File: config.mk
export PLATFORM = asap7
export DESIGN_NAME = vend_ctrl_param
export DESIGN_NICKNAME = d
export VERILOG_FILES = /design/src/rtl/vend_ctrl_param.sv
export SDC_FILE = /design/constraint.sdc
export NUM_CORES = 1
export LEC_CHECK = 0
export ABC_CLOCK_PERIOD_IN_PS = 480
export BUFFER_PORTS_ARGS = -buffer_cell BUFx4_ASAP7_75t_R
export CORE_AREA = 1 1 9.4 9.6
export CORNER = TC
export DETAILED_ROUTE_END_ITERATION = 10
export DIE_AREA = 0 0 10.4 10.6
export GPL_ROUTABILITY_DRIVEN = 0
export PLACE_DENSITY = 0.76
export SYNTH_ARGS = -nofsm -noshare
export SYNTH_HDL_FRONTEND = slang
export SYNTH_SLANG_ARGS = --single-unit
File: constraint.sdc
# times in ps, capacitances in fF
create_clock -name clk -period 480 [get_ports clk]
set_clock_uncertainty 5 [all_clocks]
set_input_delay 24 -clock clk [delete_from_list [all_inputs] [get_ports clk]]
set_output_delay 24 -clock clk [all_outputs]
set_load 1 [all_outputs]
File: src/rtl/vend_ctrl_param.sv
// Parameterised vending-machine controller: coin credit, item vend, greedy change return,
// cancel and idle-timeout refund.
module vend_ctrl_param #(
  parameter int PRICE      = 25,
  parameter int MAX_CREDIT = 100,
  parameter int CREDIT_W   = 8,
  parameter int TIMEOUT    = 1000
) (
  input  logic                clk,
  input  logic                reset_n,
  input  logic                coin_valid,
  input  logic [1:0]          coin_sel,
  input  logic                cancel,
  input  logic                item_taken,
  input  logic                change_ack,
  output logic                coin_accept,
  output logic                coin_reject,
  output logic                dispense,
  output logic                change_valid,
  output logic [1:0]          change_coin,
  output logic [CREDIT_W-1:0] credit,
  output logic [1:0]          state
);

  localparam int CNT_W = (TIMEOUT > 1) ? $clog2(TIMEOUT) : 1;
  localparam logic [CREDIT_W-1:0] PRICE_C   = CREDIT_W'(PRICE);
  localparam logic [CREDIT_W:0]   MAX_C     = (CREDIT_W+1)'(MAX_CREDIT);
  localparam logic [CNT_W-1:0]    CNT_LAST  = CNT_W'(TIMEOUT - 1);

  typedef enum logic [1:0] {
    S_IDLE    = 2'd0,
    S_COLLECT = 2'd1,
    S_VEND    = 2'd2,
    S_CHANGE  = 2'd3
  } state_t;

  state_t              state_q, state_d;
  logic [CREDIT_W-1:0] credit_q, credit_d;
  logic [CNT_W-1:0]    idle_cnt_q, idle_cnt_d;
  logic                accept_q, accept_d;
  logic                reject_q, reject_d;
  logic [CREDIT_W-1:0] coin_val;
  logic                coin_fits;

  function automatic logic [CREDIT_W-1:0] coin_value(input logic [1:0] sel);
    case (sel)
      2'b00:   return CREDIT_W'(5);
      2'b01:   return CREDIT_W'(10);
      2'b10:   return CREDIT_W'(25);
      default: return '0;
    endcase
  endfunction

  // Largest coin not exceeding the amount still owed.
  function automatic logic [1:0] change_sel(input logic [CREDIT_W-1:0] amount);
    if (amount >= CREDIT_W'(25))      return 2'b10;
    else if (amount >= CREDIT_W'(10)) return 2'b01;
    else                              return 2'b00;
  endfunction

  always_ff @(posedge clk or negedge reset_n) begin
    if (!reset_n) begin
      state_q    <= S_IDLE;
      credit_q   <= '0;
      idle_cnt_q <= '0;
      accept_q   <= 1'b0;
      reject_q   <= 1'b0;
    end else begin
      state_q    <= state_d;
      credit_q   <= credit_d;
      idle_cnt_q <= idle_cnt_d;
      accept_q   <= accept_d;
      reject_q   <= reject_d;
    end
  end

  always_comb begin
    state_d    = state_q;
    credit_d   = credit_q;
    idle_cnt_d = '0;
    accept_d   = 1'b0;
    reject_d   = 1'b0;
    coin_val   = coin_value(coin_sel);
    coin_fits  = coin_valid && (coin_sel != 2'b11) &&
                 (({1'b0, credit_q} + {1'b0, coin_val}) <= MAX_C);

    case (state_q)
      S_IDLE: begin
        accept_d = coin_fits;
        reject_d = coin_valid && !coin_fits;
        if (coin_fits) begin
          credit_d = credit_q + coin_val;
          state_d  = S_COLLECT;
        end
      end

      S_COLLECT: begin
        if (cancel) begin
          reject_d = coin_valid;
          state_d  = S_CHANGE;
        end else begin
          accept_d = coin_fits;
          reject_d = coin_valid && !coin_fits;
          // A coin landing on the vend edge still counts toward the change owed.
          if (credit_q >= PRICE_C) begin
            credit_d = (credit_q + (coin_fits ? coin_val : '0)) - PRICE_C;
            state_d  = S_VEND;
          end else if (coin_fits) begin
            credit_d = credit_q + coin_val;
          end else if (idle_cnt_q == CNT_LAST) begin
            state_d = S_CHANGE;
          end else begin
            idle_cnt_d = idle_cnt_q + CNT_W'(1);
          end
        end
      end

      S_VEND: begin
        reject_d = coin_valid;
        if (item_taken) state_d = (credit_q != '0) ? S_CHANGE : S_IDLE;
      end

      default: begin
        reject_d = coin_valid;
        if (credit_q == '0) begin
          state_d = S_IDLE;
        end else if (change_ack) begin
          credit_d = credit_q - coin_value(change_sel(credit_q));
          if (credit_d == '0) state_d = S_IDLE;
        end
      end
    endcase
  end

  assign coin_accept  = accept_q;
  assign coin_reject  = reject_q;
  assign dispense     = (state_q == S_VEND);
  assign change_valid = (state_q == S_CHANGE) && (credit_q != '0);
  assign change_coin  = change_valid ? change_sel(credit_q) : 2'b00;
  assign credit       = credit_q;
  assign state        = state_q;

endmodule
==> reports/qor.yml, run 1 <==
multi_input_area_um2: 26.42
worstPathCellList: "BUFx3 > OR2x2 > OR3x1 > AND4x1 > AO222x2 > AO211x2 > AND2x2 > AOI22x1 > INVx2 > FAx1 > OR2x2 > OA222x2 > XOR2x2 > AO222x2"
clock_path_buffers: 2
io_buffers: 23
timing.hold.ws_ps: 5.332
max_freq_mhz: 2058
drt-initial-drc-count: 82
violations: "negative setup slack"
clk-insertion-delay-late_ps: 50
route.vias.total: 3414
grt_pass1_vias: 2975
finalPower_w: 0.0007340
synth_area_per_cell_um2: 0.1208
cp-end-kind: "register"
relSlewSlack_pct: 63.82
pin_count: 24
root_buffer: "BUFx2"
die_x_um: 10.40
synthDistinctLibCells: 39
start_util_pct: 53.96
synthCells: 313
outcome: "complete, but fails checks"
power_density_nw_per_um2: 15430
finalMaxSlewViolations: 0
hp-class: "primary input to register"
num-nets-final: 417
diodes: 0
slowest_stage: "DFFASRHQNx1"
slowest_delay_ps: 83
num-fill-cells: 390
routed_wl_um: 907
syn_area_um2: 37.81
postRouteAntennaNets: 0
tightest_slew_ps: 115.8
dp_hpwl_um: 707.6
clk_pin_slew_ps: 43
cts_tree: "done"
cp_max_fo: 5
hold_viol: 0
ys.flop_type: "DFFASRHQNx1"
crit_type: "register to register"
ir_worst_vdd_uv: 4360
detail_route.first_pass.iterations: 4
placementRows: 31
maxCapViolCount: 0
coreArea_um2: 70.06
layout-drive-gt1-share_pct: 46.80
cp-start-kind: "register"
yosysWarnings: 1
fin_setup_tns_ps: -6.891
grt-ovfl-total: 0
wl_per_cell_um: 1.938
grt_start_max_net_pins: 23
cts_max_level: 1
fin_crit_ps: 486.0
grt_pass1_wl_um: 1452
worst_slack_ps: -5.967
arrival_ps: 534
syn_to_final_growth_pct: 25.80
grt_usage_pct: 9.998
period_share_pct: 101.2
die_y_um: 10.60
ys_ff_latch: 22
worstPathRequired_ps: 528
setup_violations: 2
dieArea_um2: 110.2
regArea_um2: 8.340
clock-sinks: 22
via_per_inst: 7.295
seq_area_frac_synth_pct: 22.06
drcViolationCount: 0
rsz0062_at_grt: "yes"
synth-async-reset-ratio_pct: 100.0
cts_buffers: 3
leakagePower_nw: 38.06
==> sequential cells by signal, summed over array words and instances, names as in the netlist <==
register and count:
coin_reject 1, coin_accept 1, idle_cnt_q 10, credit 8
state 2
==> power by group <==
| group | leakage, nW | switching (W) | internal, W |
|---|---|---|---|
| Clock | 0.281 | 0.0000185 | 0.00000741 |
| Combinational | 34.3 | 0.000280 | 0.000345 |
| Sequential | 3.49 | 0.0000206 | 0.0000627 |
==> metrics by stage <==
| step | cell area [um2] | cells | setup WS (ps) | util (%) |
|---|---|---|---|---|
| finish | 47.56 | 468 | -5.967 | 67.89 |
| global route | 47.56 | 468 | -18.17 | 67.89 |
| CTS | 47.02 | 464 | -4.037 | 67.12 |
| detailed placement | 45.64 | 447 | -11.35 | 65.14 |
| global placement | 45.64 | 447 | -1.353 | 65.14 |
| floorplan | 39.23 | 334 | -12.49 | - |
==> cells in the mapped netlist (2+ instances only) <==
cell type,n,area share [%]
AND3x1,28,6.5
OR3x1,28,6.5
INVx1,24,2.8
DFFASRHQNx1,22,22
AO21x1,19,4.4
NAND2x1,19,4.4
OA21x2,17,4.6
BUFx2,15,2.9
AND2x2,14,3.2
OR2x2,13,3.0
XNOR2x2,13,5.5
NOR2x1,9,2.1
OA211x2,9,2.8
AOI21x1,8,2.5
XOR2x2,8,3.4
OAI21x1,7,2.2
OR4x1,7,1.9
AO22x1,5,1.7
BUFx6f,5,1.9
INVx2,5,0.77
AO32x1,4,1.2
AND4x1,3,0.81
AO221x1,3,1.2
AO222x2,3,1.4
AOI211x1,3,1.4
OA222x2,3,1.4
OA22x2,3,1.2
AO211x2,2,1.2
AOI22x1,2,0.77
FAx1,2,1.1
OAI22x1,2,0.77
==> path summary, 6_finish.rpt <==
check                              start       endpoint  slack, ps  depth (start not counted)
max in group asynchronous        reset_n  idle_cnt_q[1]        431                          3
max reg2reg                    credit[3]      credit[5]         -6                         14
min in group asynchronous        reset_n      credit[2]         10                          3
min                           coin_valid    coin_reject          5                          4
max                            credit[3]      credit[5]         -6                         14
min reg2reg                idle_cnt_q[2]  idle_cnt_q[2]         64                          2
==> metal layers <==
layer	vias up	global-route usage, %	routed length, um
M5	0	1.925	16
M7	-	0	0
M2	1829	25.39	336
M1	1283	-	-
M4	20	0.9434	112
M3	282	20.02	441
M6	0	0	0
==> cell type report <==
cell class | count | share of cell area, %
repair buffers | 89 | 17.60
clock inverters | 1 | 0.1533
well taps | 62 | 3.801
tie cells | 22 | 2.023
inverters | 29 | 2.882
multi-input cells | 240 | 55.55
flip-flops and latches | 22 | 17.54
clock buffers | 3 | 0.4598
==> placed cells by master, fill, tap and decap left out, types with 5 or more instances in the layout <==
| master | instances |
|---|---|
| NOR2x1 | 8 |
| INVx2 | 7 |
| OR3x1 | 28 |
| NAND2x1 | 18 |
| AO22x1 | 5 |
| TIEHIx1 | 22 |
| AOI21x1 | 8 |
| OR4x1 | 7 |
| OAI21x1 | 7 |
| DFFASRHQNx1 | 22 |
| AND2x2 | 12 |
| OA21x2 | 17 |
| BUFx2 | 6 |
| BUFx4 | 23 |
| AO21x1 | 19 |
| BUFx6f | 5 |
| OA211x2 | 9 |
| BUFx3 | 58 |
| XNOR2x2 | 13 |
| INVx1 | 22 |
| XOR2x2 | 8 |
| OR2x2 | 13 |
| AND3x1 | 28 |
==> logic make-up (layout without fill, tap and decap cells) <==
logic type	after synthesis	in the layout	synth area share, %
XOR/XNOR	22	22	9.371
AO/OA/AOI/OAI	91	91	29.00
other	1	22	0.1157
AND/OR/NAND/NOR	124	124	29.43
buffers and inverters	50	122	8.600
flip-flops	22	22	22.06
adder cells (fa/ha/maj)	3	3	1.427
==> repair_timing <==
| action | in CTS | in global routing |
|---|---|---|
| endpoints found under the setup margin | 3 | 5 |
| endpoints found under the hold margin | 23 | 0 |
| hold buffers | 3 | 0 |
| setup buffers | 10 | 4 |
| gates resized for setup | 0 | 4 |
| pin swaps | 7 | 19 |
==> worst max-delay path: cells and delay by family (launching register included) <==
kind,cells,cell delay [ps]
compound gates,5,170
xor+xnor,1,27
fa+ha+maj,1,27
buf+inv,2,42
flops,1,83
simple gates,5,132
Note: power is estimated with default switching activity, not from simulation.
==> run 2, diff against run 1 <==
--- a/config.mk
+++ b/config.mk
@@ -7,12 +7,14 @@
 export LEC_CHECK = 0
 export ABC_CLOCK_PERIOD_IN_PS = 480
 export BUFFER_PORTS_ARGS = -buffer_cell BUFx4_ASAP7_75t_R
-export CORE_AREA = 1 1 9.4 9.6
+export CORE_AREA = 1 1 10.7 8.5
 export CORNER = TC
 export DETAILED_ROUTE_END_ITERATION = 10
-export DIE_AREA = 0 0 10.4 10.6
+export DIE_AREA = 0 0 11.7 9.5
 export GPL_ROUTABILITY_DRIVEN = 0
+export HOLD_SLACK_MARGIN = 2.0
 export PLACE_DENSITY = 0.76
 export SYNTH_ARGS = -nofsm -noshare
 export SYNTH_HDL_FRONTEND = slang
 export SYNTH_SLANG_ARGS = --single-unit
+export TNS_END_PERCENT = 50
==> reports/qor.yml, run 2 (same netlist as run 1, synthesis figures left out) <==
tightest_slew_ps: 114.5
placementRows: 27
drcViolationCount: 0
dp_hpwl_um: 676.3
dieArea_um2: 111.2
reg2regPathDepth: 14
relSlewSlack_pct: 64.22
die_x_um: 11.70
clock_path_buffers: 2
via_per_inst: 7.353
ir_worst_vdd_uv: 4959
fin_util_pct: 67.62
finalMaxSlewViolations: 0
period_share_pct: 101.5
setup_violations: 2
hp-start: "coin_valid"
grt_pass1_vias: 2876
clock-sinks: 22
diodes: 0
wl_per_cell_um: 1.935
clk-insertion-delay-late_ps: 50
hp-class: "primary input to register"
cp-end-kind: "register"
routed_wl_um: 894
detail_route.first_pass.iterations: 4
max_freq_mhz: 2052
layout-drive-gt1-share_pct: 46.81
rrSetupSlack_ps: -7
cts_max_level: 1
final_cell_mix: "BUFx3, AND3x1, OR3x1, INVx1, BUFx4"
arrival_ps: 521
start_util_pct: 53.65
largest-register: "idle_cnt_q"
cts_tree: "done"
rsz0062_at_grt: "yes"
route.vias.total: 3397
drt-initial-drc-count: 93
hold_depth: 4
leakagePower_nw: 38.27
crit_type: "register to register"
fin_crit_ps: 487.4
layout_commonest_cell: "BUFx3"
grt_pass1_wl_um: 1379
die_y_um: 9.500
pre_cts_slack_ps: -7.330
maxCapViolCount: 0
grt_start_max_net_pins: 23
cp_max_fo: 5
power_density_nw_per_um2: 15680
largest_register_ffs: 10
violations: "negative setup slack"
coreArea_um2: 70.47
outcome: "complete, but fails checks"
cts_buffers: 3
root_buffer: "BUFx2"
io_buffers: 23
worstPathRequired_ps: 513
cp-start-kind: "register"
worst_slack_ps: -7.368
crit-reg2reg-capture: "credit[5]"
num-nets-final: 419
grt-ovfl-total: 0
whs_endpoint: "coin_reject"
hold_viol: 0
syn_to_final_growth_pct: 26.03
finalPower_w: 0.0007471
worstReg2RegStart: "credit[4]"
postRouteAntennaNets: 0
pin_count: 24
grt_usage_pct: 9.647
clk_pin_slew_ps: 40
## run 2: repair_timing
action / 4_1_cts / 5_1_grt
pin swaps: 9 / 17
hold endpoints to repair: 23 / 0
endpoints found under the setup margin: 3 / 7
gates resized for setup: 1 / 6
setup buffers: 6 / 14
gates cloned: 0 / 0
hold buffers: 3 / 0
## run 2: how the worst max path moves through the flow
stage / startpoint / to / depth (start not counted)
detailed placement: credit[4] / credit[5] / 14
global route: credit[3] / credit[5] / 14
CTS: credit[2] / credit[5] / 14
floorplan: credit[1] / state[1] / 17
global placement: credit[4] / credit[5] / 14
finish: credit[4] / credit[5] / 14
## run 2: through the flow
| stage | TNS (ps) | instances | cell area (um2) | hold slack, ps |
|---|---|---|---|---|
| 5_1_grt | -42.51 | 462 | 47.65 | 6.398 |
| 6_report | -10.41 | 462 | 47.65 | 7.089 |
| 3_3_place_gp | -2.896 | 435 | 44.99 | 30.60 |
| 2_1_floorplan | -24.84 | 334 | 39.23 | -2.163 |
| 4_1_cts | -8.878 | 448 | 46.16 | 7.664 |
| 3_5_place_dp | -7.330 | 435 | 44.99 | 30.86 |
## run 2: worst max-delay path: stages, from the launching register on
cell         delay, ps
DFFASRHQNx1         68
BUFx3               28
OR4x1               37
AO22x1              25
AO221x1             32
AO222x2             45
AOI211x1            29
OR3x1               24
XNOR2x2             38
INVx2               10
FAx1                20
OR2x2               29
OA222x2             30
XOR2x2              33
AO222x2             23
## run 2: report_power, final
| part | internal, W | switching, W |
|---|---|---|
| Combinational | 0.000351 | 0.000285 |
| Sequential | 0.0000628 | 0.0000174 |
| Clock | 0.0000135 | 0.0000171 |
## run 2: cell type report
class	instances	area (um2)
Multi-Input combinational cell	240	26.48
Fill cell	378	22.82
Timing Repair Buffer	91	8.544
Sequential cell	22	8.340
Tap cell	54	1.575
Inverter	29	1.356
Tie cell	22	0.9623
Clock buffer	4	0.3937
## run 2: layer usage
| metal | wire length, um | track usage, % | vias to the layer above |
|---|---|---|---|
| M7 | 0 | 0 | - |
| M4 | 119 | 2.095 | 17 |
| M6 | 0 | 0 | 0 |
| M5 | 14 | 0.9638 | 0 |
| M3 | 423 | 18.50 | 263 |
| M2 | 337 | 25.02 | 1831 |
| M1 | - | - | 1286 |
==> run 3, diff against run 2 <==
--- a/config.mk
+++ b/config.mk
@@ -13,6 +13,7 @@
 export DIE_AREA = 0 0 11.7 9.5
 export GPL_ROUTABILITY_DRIVEN = 0
 export HOLD_SLACK_MARGIN = 2.0
+export MAX_ROUTING_LAYER = M5
 export PLACE_DENSITY = 0.76
 export SYNTH_ARGS = -nofsm -noshare
 export SYNTH_HDL_FRONTEND = slang
==> reports/qor.yml, run 3 (same netlist as run 1, synthesis figures left out) <==
violations: "negative setup slack"
via_per_inst: 7.465
largest-register: "idle_cnt_q"
relSlewSlack_pct: 65.36
num-fill-cells: 368
rsz0062_at_grt: "yes"
postRouteAntennaNets: 0
wl_per_cell_um: 1.991
grt_usage_pct: 12.66
die_y_um: 9.500
pin_count: 24
tightest_slew_ps: 110.9
grt.busiest_layer: "M2"
route.vias.total: 3434
routed_wl_um: 916
coreArea_um2: 70.47
slowest_delay_ps: 86
largest_register_ffs: 10
cts_max_level: 1
worstReg2RegStart: "credit[4]"
clock-sinks: 22
wl_m2_um: 336
cts_tree: "done"
drcViolationCount: 0
start_util_pct: 53.65
final_cell_mix: "BUFx3, AND3x1, OR3x1, BUFx4"
final_area_um2: 47.43
dp_cells: 435
wl_m4_um: 134
gr-usage-m2_pct: 25.64
place_area_um2: 44.99
cts_buffers: 3
crit_type: "register to register"
worstPathCellList: "BUFx3 > AND4x2 > OAI21x1 > AND2x4 > NOR2x2 > OR2x2 > FAx1 > INVx1 > AND3x1 > AOI21x1 > OA21x2 > XNOR2x2 > OR4x1 > AO221x1 > OR3x1 > OA21x2"
clock_path_buffers: 2
diodes: 0
reg2regPathDepth: 16
critPathMostFrequentCell: "OA21x2"
maxCapViolCount: 0
m3_usage_pct: 18.38
layout-drive-gt1-share_pct: 47.04
setup_violations: 4
regArea_um2: 8.340
detail_route.first_pass.iterations: 4
rrSetupSlack_ps: -8
m3WireLength_um: 435
stdcell_count: 460
use_m4_pct: 2.167
crit-reg2reg-capture: "state[1]"
leakagePower_nw: 37.89
whs_endpoint: "coin_reject"
cp_max_fo: 6
fin_crit_ps: 488.2
hold_depth: 4
io_buffers: 23
grt_pass1_wl_um: 1398
placementRows: 27
crit_buf_inv: 2
slowest_stage: "DFFASRHQNx1"
layout_commonest_cell: "BUFx3"
clk_pin_slew_ps: 41
num-nets-final: 417
finalMaxSlewViolations: 0
outcome: "complete, but fails checks"
grt_start_max_net_pins: 23
ir_worst_vdd_uv: 5770
cp-start-kind: "register"
worst_slack_ps: -8.169
cp-end-kind: "register"
syn_to_final_growth_pct: 25.45
hp-start: "coin_valid"
root_buffer: "BUFx2"
hp-class: "primary input to register"
power_density_nw_per_um2: 15730
cp_top_family: "simple AND/OR/NAND/NOR gates"
max_freq_mhz: 2048
multi_input_area_um2: 26.48
dieArea_um2: 111.2
worstPathRequired_ps: 529
dp_hpwl_um: 691.9
period_share_pct: 101.7
drt-initial-drc-count: 99
grt-ovfl-total: 0
die_x_um: 11.70
arrival_ps: 537
grt_pass1_vias: 2895
hold_viol: 0
clk-insertion-delay-late_ps: 50
==> run 3: cell types whose count changed in the layout (fill, tap and decap cells not counted), sizes merged <==
cell and change:
BUF -2
==> run 3: per-stage QoR <==
step	util [%]	setup TNS [ps]	setup WS (ps)	hold slack, ps	power (W)
after detailed placement	63.85	-6.131	-6.131	30.27	0.0006666
after CTS	65.47	-11.48	-7.866	7.508	0.0007085
after floorplan	-	-24.84	-12.49	-2.163	0.0005353
after global placement	63.85	-2.481	-2.481	30.58	0.0006628
after global routing	67.31	-64.20	-19.40	6.088	0.0007691
final	67.31	-24.65	-8.169	6.557	0.0007458
==> run 3: metal layers <==
metal / part of all wire, % / up-vias
M7: 0 / -
M4: 15 / 13
M1: - / 1282
M6: 0 / 0
M2: 37 / 1853
M3: 47 / 286
M5: 0.98 / 0
==> run 3: worst max-delay path by stage <==
stage | slack [ps] | endpoint | start | cells after the start
after floorplan | -12 | state[1] | credit[1] | 17
after global routing | -19 | state[1] | credit[4] | 16
after global placement | -2 | credit[5] | credit[4] | 14
after detailed placement | -6 | credit[5] | credit[4] | 13
after CTS | -8 | credit[5] | credit[2] | 14
final | -8 | state[1] | credit[4] | 16
==> run 3: area by class of cell <==
cell class                      count  share of cell area [%]
Tap cell                           54                   3.320
Clock buffer                        4                  0.8300
Timing Repair Buffer               89                   17.52
Inverter                           29                   2.890
Sequential cell                    22                   17.58
Tie cell                           22                   2.029
Multi-Input combinational cell    240                   55.83
==> run 3: tightest hold or removal path, stage by stage <==
cell	delay, ps
BUFx2	15
BUFx4	25
INVx1	9
NOR2x1	10
==> run 3: timing repair <==
| action | 4_1_cts | 5_1_grt |
|---|---|---|
| hold buffers | 3 | 0 |
| resized for setup | 0 | 6 |
| setup endpoints to repair | 3 | 7 |
| pin swaps | 5 | 17 |
| setup buffers | 6 | 12 |
| endpoints found under the hold margin | 23 | 0 |
==> run 3: report_power, final <==
group | total, W | switching (W) | internal, W
clock network | 0.0000308 | 0.0000173 | 0.0000135
registers | 0.0000817 | 0.0000189 | 0.0000628
logic | 0.000633 | 0.000287 | 0.000347
